--- config.mk ---
export PLATFORM = ihp-sg13g2
export DESIGN_NAME = program_loader
export DESIGN_NICKNAME = d
export VERILOG_FILES = /design/src/rtl/program_loader.sv
export SDC_FILE = /design/constraint.sdc
export NUM_CORES = 1
export LEC_CHECK = 0
export BUFFER_PORTS_ARGS = -buffer_cell sg13g2_buf_2
export CELL_PAD_IN_SITES_DETAIL_PLACEMENT = 2
export CELL_PAD_IN_SITES_GLOBAL_PLACEMENT = 2
export CORE_MARGIN = 22
export CORE_UTILIZATION = 38
export CTS_CLUSTER_SIZE = 6
export DETAILED_ROUTE_END_ITERATION = 8
export PLACE_DENSITY_LB_ADDON = 0.1
export SYNTH_ARGS = -nofsm -noshare
export SYNTH_HDL_FRONTEND = slang
export SYNTH_SLANG_ARGS = --single-unit
--- constraint.sdc ---
create_clock -name clk -period 1.8 [get_ports clk]
set_clock_uncertainty 0.1 [all_clocks]
set_input_delay 0.27 -clock clk [delete_from_list [all_inputs] [get_ports clk]]
set_output_delay 0.27 -clock clk [all_outputs]
set_load 0.01 [all_outputs]
--- src/rtl/program_loader.sv ---
// program_loader: byte-stream boot loader for the 8-bit core.
// Accepts frames of the form SYNC, ADDR, LEN, LEN data bytes, CSUM from a
// valid/ready host channel. Each data byte is written through to the 256x8
// program memory. A frame is good when (ADDR+LEN+sum(data)+CSUM) mod 256 == 0.
// The core is held stalled during a load and released with a start pulse
// when a frame is good.
//
// Ports:
//   clk, rst             system clock, synchronous active-high reset
//   in_valid/in_data     host byte channel; transfer when in_valid && in_ready
//   in_ready             loader can accept a byte (low only in FIN)
//   mem_we/addr/wdata    memory write port, one strobe per data byte
//   cpu_hold             core stall (1 = no fetch)
//   cpu_start            one-cycle pulse, core loads PC from entry_pc
//   entry_pc             start address of the last frame
//   done                 one-cycle pulse on a good frame
//   error                sticky checksum-failure flag, cleared by SYNC or rst
module program_loader #(
    parameter logic [7:0] SYNC_BYTE      = 8'hA5,
    parameter bit         RUN_AFTER_LOAD = 1'b1
) (
    input  logic       clk,
    input  logic       rst,
    input  logic       in_valid,
    input  logic [7:0] in_data,
    output logic       in_ready,
    output logic       mem_we,
    output logic [7:0] mem_addr,
    output logic [7:0] mem_wdata,
    output logic       cpu_hold,
    output logic       cpu_start,
    output logic [7:0] entry_pc,
    output logic       done,
    output logic       error
);

    typedef enum logic [2:0] {
        S_HUNT,
        S_ADDR,
        S_LEN,
        S_DATA,
        S_CSUM,
        S_FIN
    } state_t;

    state_t     state_q,     state_d;
    logic [7:0] wr_ptr_q,    wr_ptr_d;
    logic [8:0] count_q,     count_d;
    logic [7:0] sum_q,       sum_d;
    logic       in_ready_q,  in_ready_d;
    logic       mem_we_q,    mem_we_d;
    logic [7:0] mem_addr_q,  mem_addr_d;
    logic [7:0] mem_wdata_q, mem_wdata_d;
    logic       cpu_hold_q,  cpu_hold_d;
    logic       cpu_start_q, cpu_start_d;
    logic [7:0] entry_pc_q,  entry_pc_d;
    logic       done_q,      done_d;
    logic       error_q,     error_d;

    logic       accept_c;

    assign accept_c = in_valid && in_ready_q;

    // Next-state and registered-output computation
    always_comb begin
        state_d     = state_q;
        wr_ptr_d    = wr_ptr_q;
        count_d     = count_q;
        sum_d       = sum_q;
        in_ready_d  = 1'b1;
        mem_we_d    = 1'b0;
        mem_addr_d  = mem_addr_q;
        mem_wdata_d = mem_wdata_q;
        cpu_hold_d  = cpu_hold_q;
        cpu_start_d = 1'b0;
        entry_pc_d  = entry_pc_q;
        done_d      = 1'b0;
        error_d     = error_q;

        case (state_q)
            S_HUNT: begin
                if (accept_c && (in_data == SYNC_BYTE)) begin
                    state_d    = S_ADDR;
                    cpu_hold_d = 1'b1;
                    error_d    = 1'b0;
                end
            end
            S_ADDR: begin
                if (accept_c) begin
                    wr_ptr_d   = in_data;
                    entry_pc_d = in_data;
                    sum_d      = in_data;
                    state_d    = S_LEN;
                end
            end
            S_LEN: begin
                if (accept_c) begin
                    // LEN of zero encodes a full 256-byte image
                    count_d = (in_data == 8'd0) ? 9'd256 : {1'b0, in_data};
                    sum_d   = sum_q + in_data;
                    state_d = S_DATA;
                end
            end
            S_DATA: begin
                if (accept_c) begin
                    mem_we_d    = 1'b1;
                    mem_addr_d  = wr_ptr_q;
                    mem_wdata_d = in_data;
                    wr_ptr_d    = wr_ptr_q + 8'd1;
                    sum_d       = sum_q + in_data;
                    count_d     = count_q - 9'd1;
                    if (count_q == 9'd1) begin
                        state_d = S_CSUM;
                    end
                end
            end
            S_CSUM: begin
                if (accept_c) begin
                    sum_d      = sum_q + in_data;
                    state_d    = S_FIN;
                    in_ready_d = 1'b0;
                    // Flags are set now so they are visible during the FIN cycle
                    if (sum_d == 8'd0) begin
                        done_d = 1'b1;
                        if (RUN_AFTER_LOAD) begin
                            cpu_start_d = 1'b1;
                            cpu_hold_d  = 1'b0;
                        end
                    end else begin
                        error_d = 1'b1;
                    end
                end
            end
            S_FIN: begin
                state_d = S_HUNT;
            end
            default: begin
                state_d = S_HUNT;
            end
        endcase
    end

    // State and output registers
    always_ff @(posedge clk) begin
        if (rst) begin
            state_q     <= S_HUNT;
            wr_ptr_q    <= 8'd0;
            count_q     <= 9'd0;
            sum_q       <= 8'd0;
            in_ready_q  <= 1'b1;
            mem_we_q    <= 1'b0;
            mem_addr_q  <= 8'd0;
            mem_wdata_q <= 8'd0;
            cpu_hold_q  <= 1'b1;
            cpu_start_q <= 1'b0;
            entry_pc_q  <= 8'd0;
            done_q      <= 1'b0;
            error_q     <= 1'b0;
        end else begin
            state_q     <= state_d;
            wr_ptr_q    <= wr_ptr_d;
            count_q     <= count_d;
            sum_q       <= sum_d;
            in_ready_q  <= in_ready_d;
            mem_we_q    <= mem_we_d;
            mem_addr_q  <= mem_addr_d;
            mem_wdata_q <= mem_wdata_d;
            cpu_hold_q  <= cpu_hold_d;
            cpu_start_q <= cpu_start_d;
            entry_pc_q  <= entry_pc_d;
            done_q      <= done_d;
            error_q     <= error_d;
        end
    end

    assign in_ready  = in_ready_q;
    assign mem_we    = mem_we_q;
    assign mem_addr  = mem_addr_q;
    assign mem_wdata = mem_wdata_q;
    assign cpu_hold  = cpu_hold_q;
    assign cpu_start = cpu_start_q;
    assign entry_pc  = entry_pc_q;
    assign done      = done_q;
    assign error     = error_q;

endmodule
==> flow_summary.json, run 1 <==
{
  "status": "finished, violations left",
  "worst_path_dominant_cell_family": "compound AO/OA/AOI/OAI gates",
  "yosys_register_bits": 57,
  "violations": "fanout limit",
  "start_util": 0.386,
  "worst_setup_path_end_kind": "register",
  "tap_cells": 0,
  "postCtsHoldBufs": 0,
  "core_um2": 16700,
  "cts_buffers": 17,
  "ir_worst_vdd_uv": 5840,
  "synth_top_area_frac": 0.433,
  "die_h_um": 174,
  "die_width_um": 174,
  "cts_tree": "done",
  "grt_overflow": 0,
  "holdWs_ps": 48.2,
  "io_buffers": 40,
  "min_period_over_period": 0.909,
  "num_rows": 34,
  "top_layer": "Metal4",
  "slew_headroom": 0.810,
  "wl_metal4_um": 494,
  "seq_area_frac_synth": 0.433,
  "layout_common_cells": "nand2_1, dfrbpq_1, tiehi",
  "drt-initial-drc-count": 158,
  "grt_max_degree": 17,
  "worstPathRequired_ps": 1900,
  "setup_viol_count_final": 0,
  "wl_mm": 17.1,
  "dieArea_um2": 30400,
  "grt_setup_unrepaired": "no",
  "drc_errors": 0,
  "fin_crit_ps": 1640,
  "syn_avg_cell_area_um2": 14.1,
  "final_common_cell": "nand2_1",
  "startpoint_type": "register",
  "hold_viol": 0,
  "max_stage_delay_ps": 210,
  "via_per_inst": 6.24,
  "rrSetupSlack_ps": 160,
  "cts_resized": 0,
  "tns_ps": 0,
  "ioPinCount": 41,
  "syn_to_final_growth_pct": 17.9,
  "crit_arrival_ps": 1740,
  "clock_sinks": 57,
  "yosysWarnings": 1,
  "drv_fanout": 1,
  "synth_ff_type": "dfrbpq_1",
  "path_cells": "buf_1 -> a21o_1 -> a221oi_1 -> buf_1 -> nor2_1 -> mux2_1 -> a21oi_2 -> nor4_2 -> a21oi_2",
  "p_leak_nw": 582,
  "diodes": 0,
  "drv_cap": 0,
  "slowest_stage": "a221oi_1",
  "first_pass_iters": 4,
  "synthTopCellsByArea": "dfrbpq_1, nand2_1, a21oi_1, o21ai_1, a22oi_1",
  "synth.largest_area_cell": "dfrbpq_1",
  "place.gp.congestion": 0.496,
  "worstPathMaxFanout": 8,
  "hpwl_mm": 13.2,
  "drive_above_1_share": 0.111,
  "syn_inst": 458,
  "post_drt_wl_per_cell_um": 29.5,
  "tightest_slew_ps": 477,
  "slew_violations": 0,
  "antenna_found_initial": 0,
  "critPathBufInv": 2,
  "hold_path_class": "in2reg",
  "root_buffer": "buf_4",
  "synthDistinctLibCells": 32,
  "route.antenna.remaining_nets": 0,
  "drt-metal2-wl_mm": 10.2,
  "clk_pin_slew_ps": 30,
  "power_density_nw_per_um2": 386,
  "grt_pass1_vias": 3769,
  "critPathKind": "reg2reg",
  "clk_path_buf_depth": 2,
  "htree_num_levels": 4,
  "insertion_delay_ps": 330,
  "wl_metal3_mm": 6.36,
  "grt_pass1_wl_mm": 26.7,
  "vias": 3605,
  "nets": 584,
  "fmax_mhz": 611,
  "grt_usage": 0.0773,
  "syn_area_um2": 6450,
  "postCtsSetupBuffers": 0
}
## per-layer routing
metal,up-vias,GRT usage
Metal5,-,0
Metal4,0,0.00134
Metal3,82,0.103
Metal2,1732,0.220
Metal1,1791,-
## metrics by stage
stage                util  setup slack, ps  total power, mW  instances  cell area, um2
finish              0.455              163             2.93        578            7600
detailed placement  0.429             82.8             1.84        554            7170
CTS                 0.455              181             2.96        578            7600
global route        0.455             55.6             3.03        578            7600
floorplan               -              395             1.80        514            6850
global placement    0.429              181             1.84        554            7170
## path summary, 6_finish.rpt
| kind | from | cells past startpoint | to |
|---|---|---|---|
| setup / recovery | sum_q[0] | 9 | cpu_hold |
| hold reg to reg | mem_wdata[5] | 2 | mem_wdata[5] |
| hold / removal | rst | 2 | sum_q[5] |
| setup reg to reg | sum_q[0] | 9 | cpu_hold |
## synth_stat cells, types with 2 or more instances
cell	instances
or2_1	6
or3_1	2
and4_1	4
xor2_1	5
and2_1	19
dfrbpq_1	57
nand3b_1	2
nand2b_1	12
a21o_1	11
and3_1	3
buf_1	29
o21ai_1	39
nand2_1	58
a22oi_1	31
a221oi_1	7
mux2_1	4
buf_2	12
nor4_1	6
a21oi_1	41
xnor2_1	3
nand3_1	6
nor2_1	42
inv_1	25
a21oi_2	2
nor2b_1	9
nand4_1	3
nor3_1	15
## sequential cells by signal, indices dropped and copies added (netlist names), 3 cells and up
| register | count |
|---|---|
| entry_pc | 8 |
| count_q | 9 |
| state_q | 3 |
| wr_ptr_q | 8 |
| mem_wdata | 8 |
| sum_q | 8 |
| mem_addr | 8 |
## cell type report
cell class | count | area (um2)
multi-input combinational | 332 | 3130
clock buffer | 17 | 392
inverter | 25 | 136
timing repair buffer | 83 | 695
tie | 57 | 414
clock inverter | 7 | 38.1
sequential | 57 | 2790
fill | 1157 | 9120
## report_power, final
part / total (mW) / switching (mW) / internal (mW)
sequential: 1.71 / 0.000635 / 1.71
clock: 1.10 / 0.423 / 0.680
combinational: 0.121 / 0.0874 / 0.0336
total: 2.93 / 0.511 / 2.42
## kinds of logic (layout without fill, tap and decap cells)
logic type | count (synthesis) | count (layout) | synth area share
simple gates | 189 | 189 | 0.250
mux | 4 | 4 | 0.0113
xor+xnor | 8 | 8 | 0.0180
buf+inv | 68 | 132 | 0.0799
flops | 57 | 57 | 0.433
other cells | 1 | 57 | 0.00113
compound gates | 131 | 131 | 0.207
No activity file was read; power rests on OpenSTA's default activity.
==> run 2, diff against run 1 <==
--- a/config.mk
+++ b/config.mk
@@ -9,7 +9,7 @@
 export CELL_PAD_IN_SITES_DETAIL_PLACEMENT = 2
 export CELL_PAD_IN_SITES_GLOBAL_PLACEMENT = 2
 export CORE_MARGIN = 22
-export CORE_UTILIZATION = 38
+export CORE_UTILIZATION = 41
 export CTS_CLUSTER_SIZE = 6
 export DETAILED_ROUTE_END_ITERATION = 8
 export PLACE_DENSITY_LB_ADDON = 0.1
==> constraint.sdc (replaced) <==
create_clock -name clk -period 1.9 [get_ports clk]
set_clock_uncertainty 0.1 [all_clocks]
set_input_delay 0.285 -clock clk [delete_from_list [all_inputs] [get_ports clk]]
set_output_delay 0.285 -clock clk [all_outputs]
set_load 0.01 [all_outputs]
==> run 2 against run 1 <==
Against the previous run:
- the flow still finishes with violations (fanout limit)
- design area decreased by 0.43%
- via count decreased by 4.1%
- total power decreased by 5.8%
- critical path depth decreased by 2
- sequential share of layout area increased by 0.16 points
- clock-buffer cell count unchanged
- fmax decreased by 0.84%
- register-to-register slack improved by 90 ps
- highest routed layer unchanged
==> flow_summary.json, run 2 (synthesis results as in run 1) <==
{
  "status": "finished, violations left",
  "violations": "fanout limit",
  "vias": 3456,
  "critPathBufInv": 1,
  "p_leak_nw": 487,
  "drive_above_1_share": 0.108,
  "hold_end": "sum_q[6]",
  "wl_mm": 16.3,
  "holdCritStartpoint": "rst",
  "clk_pin_slew_ps": 30,
  "drv_cap": 0,
  "grt_pass1_wl_mm": 25.7,
  "dp_cells": 552,
  "worstPathMaxFanout": 7,
  "syn_to_final_growth_pct": 17.4,
  "via_per_inst": 6.00,
  "seq_power_share": 0.586,
  "nets": 582,
  "worst_setup_path_end_kind": "register",
  "grt_max_degree": 17,
  "start_util": 0.426,
  "tightest_slew_ps": 434,
  "drt-metal2-wl_mm": 9.47,
  "tns_ps": 0,
  "place.gp.congestion": 0.480,
  "cts_tree": "done",
  "num_rows": 32,
  "grt_usage": 0.0795,
  "largest_register_ffs": 9,
  "slew_headroom": 0.827,
  "ioPinCount": 41,
  "hpwl_mm": 12.6,
  "fin_crit_ps": 1650,
  "startpoint_type": "register",
  "postCtsSetupBuffers": 0,
  "hold_viol": 0,
  "path_cells": "nor2b_1 -> and2_1 -> buf_1 -> nand2_1 -> o21ai_1 -> nand2_1 -> a21oi_1",
  "ff_latch_area_um2": 2790,
  "grt_pass1_vias": 3748,
  "cts_resized": 0,
  "worst_path_dominant_cell_family": "simple AND/OR/NAND/NOR gates",
  "min_period_over_period": 0.869,
  "diodes": 0,
  "fillerInstances": 1042,
  "wl_metal4_um": 522,
  "cts_buffers": 17,
  "core_um2": 15200,
  "root_buffer": "buf_4",
  "post_drt_wl_per_cell_um": 28.3,
  "crit_path_frequent_cell": "nand2_1",
  "rr_startpoint": "state_q[0]",
  "dieArea_um2": 28700,
  "grt_overflow": 0,
  "slowest_stage": "nor2b_1",
  "setup_viol_count_final": 0,
  "rr_worst_depth": 7,
  "swShare": 0.170,
  "internal_power_mw": 2.29,
  "critPathKind": "reg2reg",
  "power_mw": 2.76,
  "drv_fanout": 1,
  "drt-initial-drc-count": 153,
  "clk_path_buf_depth": 2,
  "combPwrFrac": 0.041,
  "reg2reg_to": "state_q[0]",
  "tap_cells": 0,
  "slew_violations": 0,
  "first_pass_iters": 5,
  "insertion_delay_ps": 330,
  "die_width_um": 169,
  "drc_errors": 0,
  "multiInputGateArea_um2": 3130,
  "worstPathRequired_ps": 2000,
  "wl_metal3_mm": 6.32,
  "layout.cells.non_filler": 576,
  "top_register": "count_q",
  "postCtsHoldBufs": 0,
  "clkPwrFrac": 0.374,
  "fmax_mhz": 606,
  "io_buffers": 40,
  "hold_path_class": "in2reg",
  "final_common_cell": "nand2_1",
  "route.antenna.remaining_nets": 0,
  "whs_path_depth": 2,
  "htree_num_levels": 4,
  "max_stage_delay_ps": 280,
  "switching_power_mw": 0.470,
  "crit_arrival_ps": 1750,
  "ir_worst_vdd_uv": 15000,
  "antenna_found_initial": 0,
  "die_h_um": 169,
  "rrSetupSlack_ps": 250,
  "clock_sinks": 57,
  "layout_common_cells": "nand2_1, dfrbpq_1, tiehi",
  "grt_setup_unrepaired": "no",
  "power_density_nw_per_um2": 365
}
## run 2: cell types whose count changed in the layout (fill, tap and decap cells not counted)
| cell | delta |
|---|---|
| buf_8 | -1 |
| buf_2 | -1 |
## run 2: power groups by stage
stage	Combinational, mW	Sequential, mW	Clock, mW
floorplan	0.0740	1.63	0
global placement	0.105	1.63	0
detailed placement	0.108	1.63	0
CTS	0.109	1.62	1.06
global route	0.126	1.62	1.11
finish	0.112	1.62	1.03
## run 2: per-layer routing
metal | track usage | up-vias | part of all wire
Metal1 | - | 1790 | -
Metal2 | 0.221 | 1619 | 0.58
Metal5 | 0 | - | 0
Metal3 | 0.109 | 47 | 0.39
Metal4 | 0.00237 | 0 | 0.032
## run 2: through the flow
step / worst slack [ps] / utilization / hold slack [ps] / area, um2
finish: 249 / 0.499 / 73.6 / 7570
global route: 112 / 0.499 / 55.4 / 7570
floorplan: 481 / - / 182 / 6850
detailed placement: 129 / 0.471 / 190 / 7140
global placement: 225 / 0.471 / 186 / 7140
CTS: 274 / 0.499 / 62.8 / 7570
## run 2: worst register-to-register path, delay by kind of cell (launching register included)
kind / cells / stage delay, ps
and+or+nand+nor: 4 / 820
AOI/OAI and AO/OA: 2 / 200
DFF: 1 / 230
buffers and inverters: 1 / 180
## run 2: final cells by class
cell class / count / area share
Timing Repair Buffer: 81 / 0.0875
Sequential cell: 57 / 0.369
Clock buffer: 17 / 0.0518
Multi-Input combinational cell: 332 / 0.414
Clock inverter: 7 / 0.00503
Tie cell: 57 / 0.0547
Inverter: 25 / 0.0180
## run 2: how the worst max path moves through the flow
stage	startpoint	depth (start not counted)	end	slack [ps]
3_3_place_gp	in_data[5]	9	cpu_hold	220
5_1_grt	sum_q[0]	9	sum_q[5]	110
4_1_cts	state_q[0]	7	state_q[0]	270
6_report	state_q[0]	7	state_q[0]	250
2_1_floorplan	in_data[0]	7	cpu_hold	480
3_5_place_dp	in_data[5]	9	cpu_hold	130
==> run 3, diff against run 2 <==
--- a/config.mk
+++ b/config.mk
@@ -8,7 +8,6 @@
 export BUFFER_PORTS_ARGS = -buffer_cell sg13g2_buf_2
 export CELL_PAD_IN_SITES_DETAIL_PLACEMENT = 2
 export CELL_PAD_IN_SITES_GLOBAL_PLACEMENT = 2
-export CORE_MARGIN = 22
 export CORE_UTILIZATION = 41
 export CTS_CLUSTER_SIZE = 6
 export DETAILED_ROUTE_END_ITERATION = 8
==> run 3 against run 2 <==
Against the previous run:
- the flow still finishes with violations (fanout limit)
- first-iteration DRC count rose by 52%
- sequential share of layout area unchanged
- global-route usage is 0.97 points higher
- sequential power barely moved
- clock-buffer cell count is the same
- critical endpoint is now cpu_hold
- flip-flop and latch count did not move
==> flow_summary.json, run 3 (synthesis results as in run 1) <==
{
  "die_width_um": 160,
  "drt-initial-drc-count": 232,
  "hold_viol": 0,
  "ioPinCount": 41,
  "num_rows": 32,
  "insertion_delay_ps": 340,
  "htree_num_levels": 4,
  "rr_worst_depth": 8,
  "internal_power_mw": 2.29,
  "drc_errors": 0,
  "violations": "fanout limit",
  "cts_resized": 0,
  "max_stage_delay_ps": 300,
  "top_register": "count_q",
  "grt_max_degree": 17,
  "clk_pin_slew_ps": 30,
  "slowest_stage": "a221oi_1",
  "diodes": 0,
  "critPathBufInv": 1,
  "io_buffers": 40,
  "rrSetupSlack_ps": 220,
  "critPathKind": "reg2reg",
  "cts_tree": "done",
  "route.antenna.remaining_nets": 0,
  "first_pass_iters": 6,
  "die_h_um": 160,
  "hold_end": "entry_pc[0]",
  "worst_setup_path_end_kind": "register",
  "grt_setup_unrepaired": "no",
  "drv_cap": 0,
  "startpoint": "sum_q[0]",
  "tap_cells": 0,
  "via_per_inst": 6.05,
  "core_um2": 15100,
  "placed_cell_area_um2": 7140,
  "dieArea_um2": 25700,
  "dp_slack_ps": 125,
  "worst_path_dominant_cell_family": "compound AO/OA/AOI/OAI gates",
  "holdCritStartpoint": "in_data[0]",
  "tightest_slew_ps": 440,
  "power_density_nw_per_um2": 365,
  "worstPathRequired_ps": 2010,
  "clk_path_buf_depth": 2,
  "setup_ws_ps": 220,
  "slew_headroom": 0.824,
  "switching_power_mw": 0.469,
  "seq_power_share": 0.586,
  "postCtsHoldBufs": 0,
  "fillerInstances": 1028,
  "min_period_over_period": 0.884,
  "reg2reg_to": "cpu_hold",
  "vias": 3483,
  "grt_pass1_vias": 3719,
  "layout_common_cells": "nand2_1, dfrbpq_1, tiehi",
  "rr_startpoint": "sum_q[0]",
  "tns_ps": 0,
  "nets": 582,
  "crit_arrival_ps": 1790,
  "status": "finished, violations left",
  "fin_crit_ps": 1680,
  "wl_mm": 16.3,
  "p_leak_nw": 486,
  "final_common_cell": "nand2_1",
  "antenna_found_initial": 0,
  "path_cells": "buf_1 -> a21o_1 -> a221oi_1 -> o21ai_1 -> a21o_1 -> a21o_1 -> nor4_2 -> a21oi_2",
  "root_buffer": "buf_4",
  "start_util": 0.427,
  "drive_above_1_share": 0.108,
  "combPwrFrac": 0.041,
  "grt_pass1_wl_mm": 25.8,
  "hpwl_mm": 12.7,
  "wl_metal3_mm": 6.10,
  "wl_metal4_um": 285,
  "holdWs_ps": 73.7,
  "worstPathMaxFanout": 8,
  "hold_path_class": "in2reg",
  "layout.cells.non_filler": 576,
  "cts_buffers": 17,
  "grt_overflow": 0,
  "clkPwrFrac": 0.374,
  "fin_area_um2": 7570,
  "crit_path_frequent_cell": "a21o_1",
  "place.gp.congestion": 0.456,
  "setup_viol_count_final": 0,
  "multiInputGateArea_um2": 3130,
  "postCtsSetupBuffers": 0,
  "drt-metal2-wl_mm": 9.91,
  "grt_usage": 0.0892,
  "syn_to_final_growth_pct": 17.4,
  "largest_register_ffs": 9,
  "dp_cells": 552,
  "slew_violations": 0,
  "drv_fanout": 1,
  "ff_latch_area_um2": 2790,
  "ir_worst_vdd_uv": 4690,
  "startpoint_type": "register",
  "post_drt_wl_per_cell_um": 28.3,
  "swShare": 0.170,
  "clock_sinks": 57,
  "fmax_mhz": 595,
  "whs_path_depth": 3,
  "top_layer": "Metal4"
}
[run 3: worst max-delay path by stage]
stage,cells past startpoint,slack [ps],to
global placement,9,190,cpu_hold
finish,8,220,cpu_hold
detailed placement,9,130,cpu_hold
global route,8,110,sum_q[6]
CTS,8,230,sum_q[6]
floorplan,7,480,cpu_hold
[run 3: final cells by class]
| class | count | share of cell area |
|---|---|---|
| Clock inverter | 7 | 0.00503 |
| Tie cell | 57 | 0.0547 |
| Sequential cell | 57 | 0.369 |
| Clock buffer | 17 | 0.0518 |
| Inverter | 25 | 0.0180 |
| Multi-Input combinational cell | 332 | 0.414 |
| Timing Repair Buffer | 81 | 0.0875 |
[run 3: metal layers]
metal   vias up  GRT usage
Metal1     1783          -
Metal2     1654      0.260
Metal3       46      0.115
Metal4        0          0
Metal5        -          0
[run 3: per-stage QoR]
stage / utilization / total power [mW]
3_5_place_dp: 0.473 / 1.74
6_report: 0.501 / 2.76
4_1_cts: 0.501 / 2.78
3_3_place_gp: 0.473 / 1.74
2_1_floorplan: - / 1.71
5_1_grt: 0.501 / 2.86
[run 3: worst register-to-register path, stage by stage, from the launching register on]
cell	delay (ps)
dfrbpq_1	180
buf_1	140
a21o_1	160
a221oi_1	300
o21ai_1	170
a21o_1	150
a21o_1	140
nor4_2	180
a21oi_2	50
[run 3: power by group through the flow]
stage          clock network (mW)  registers [mW]  logic, mW
2_1_floorplan                   0            1.63     0.0740
3_3_place_gp                    0            1.63      0.105
3_5_place_dp                    0            1.63      0.108
4_1_cts                      1.06            1.62      0.109
5_1_grt                      1.11            1.62      0.126
6_report                     1.03            1.62      0.112
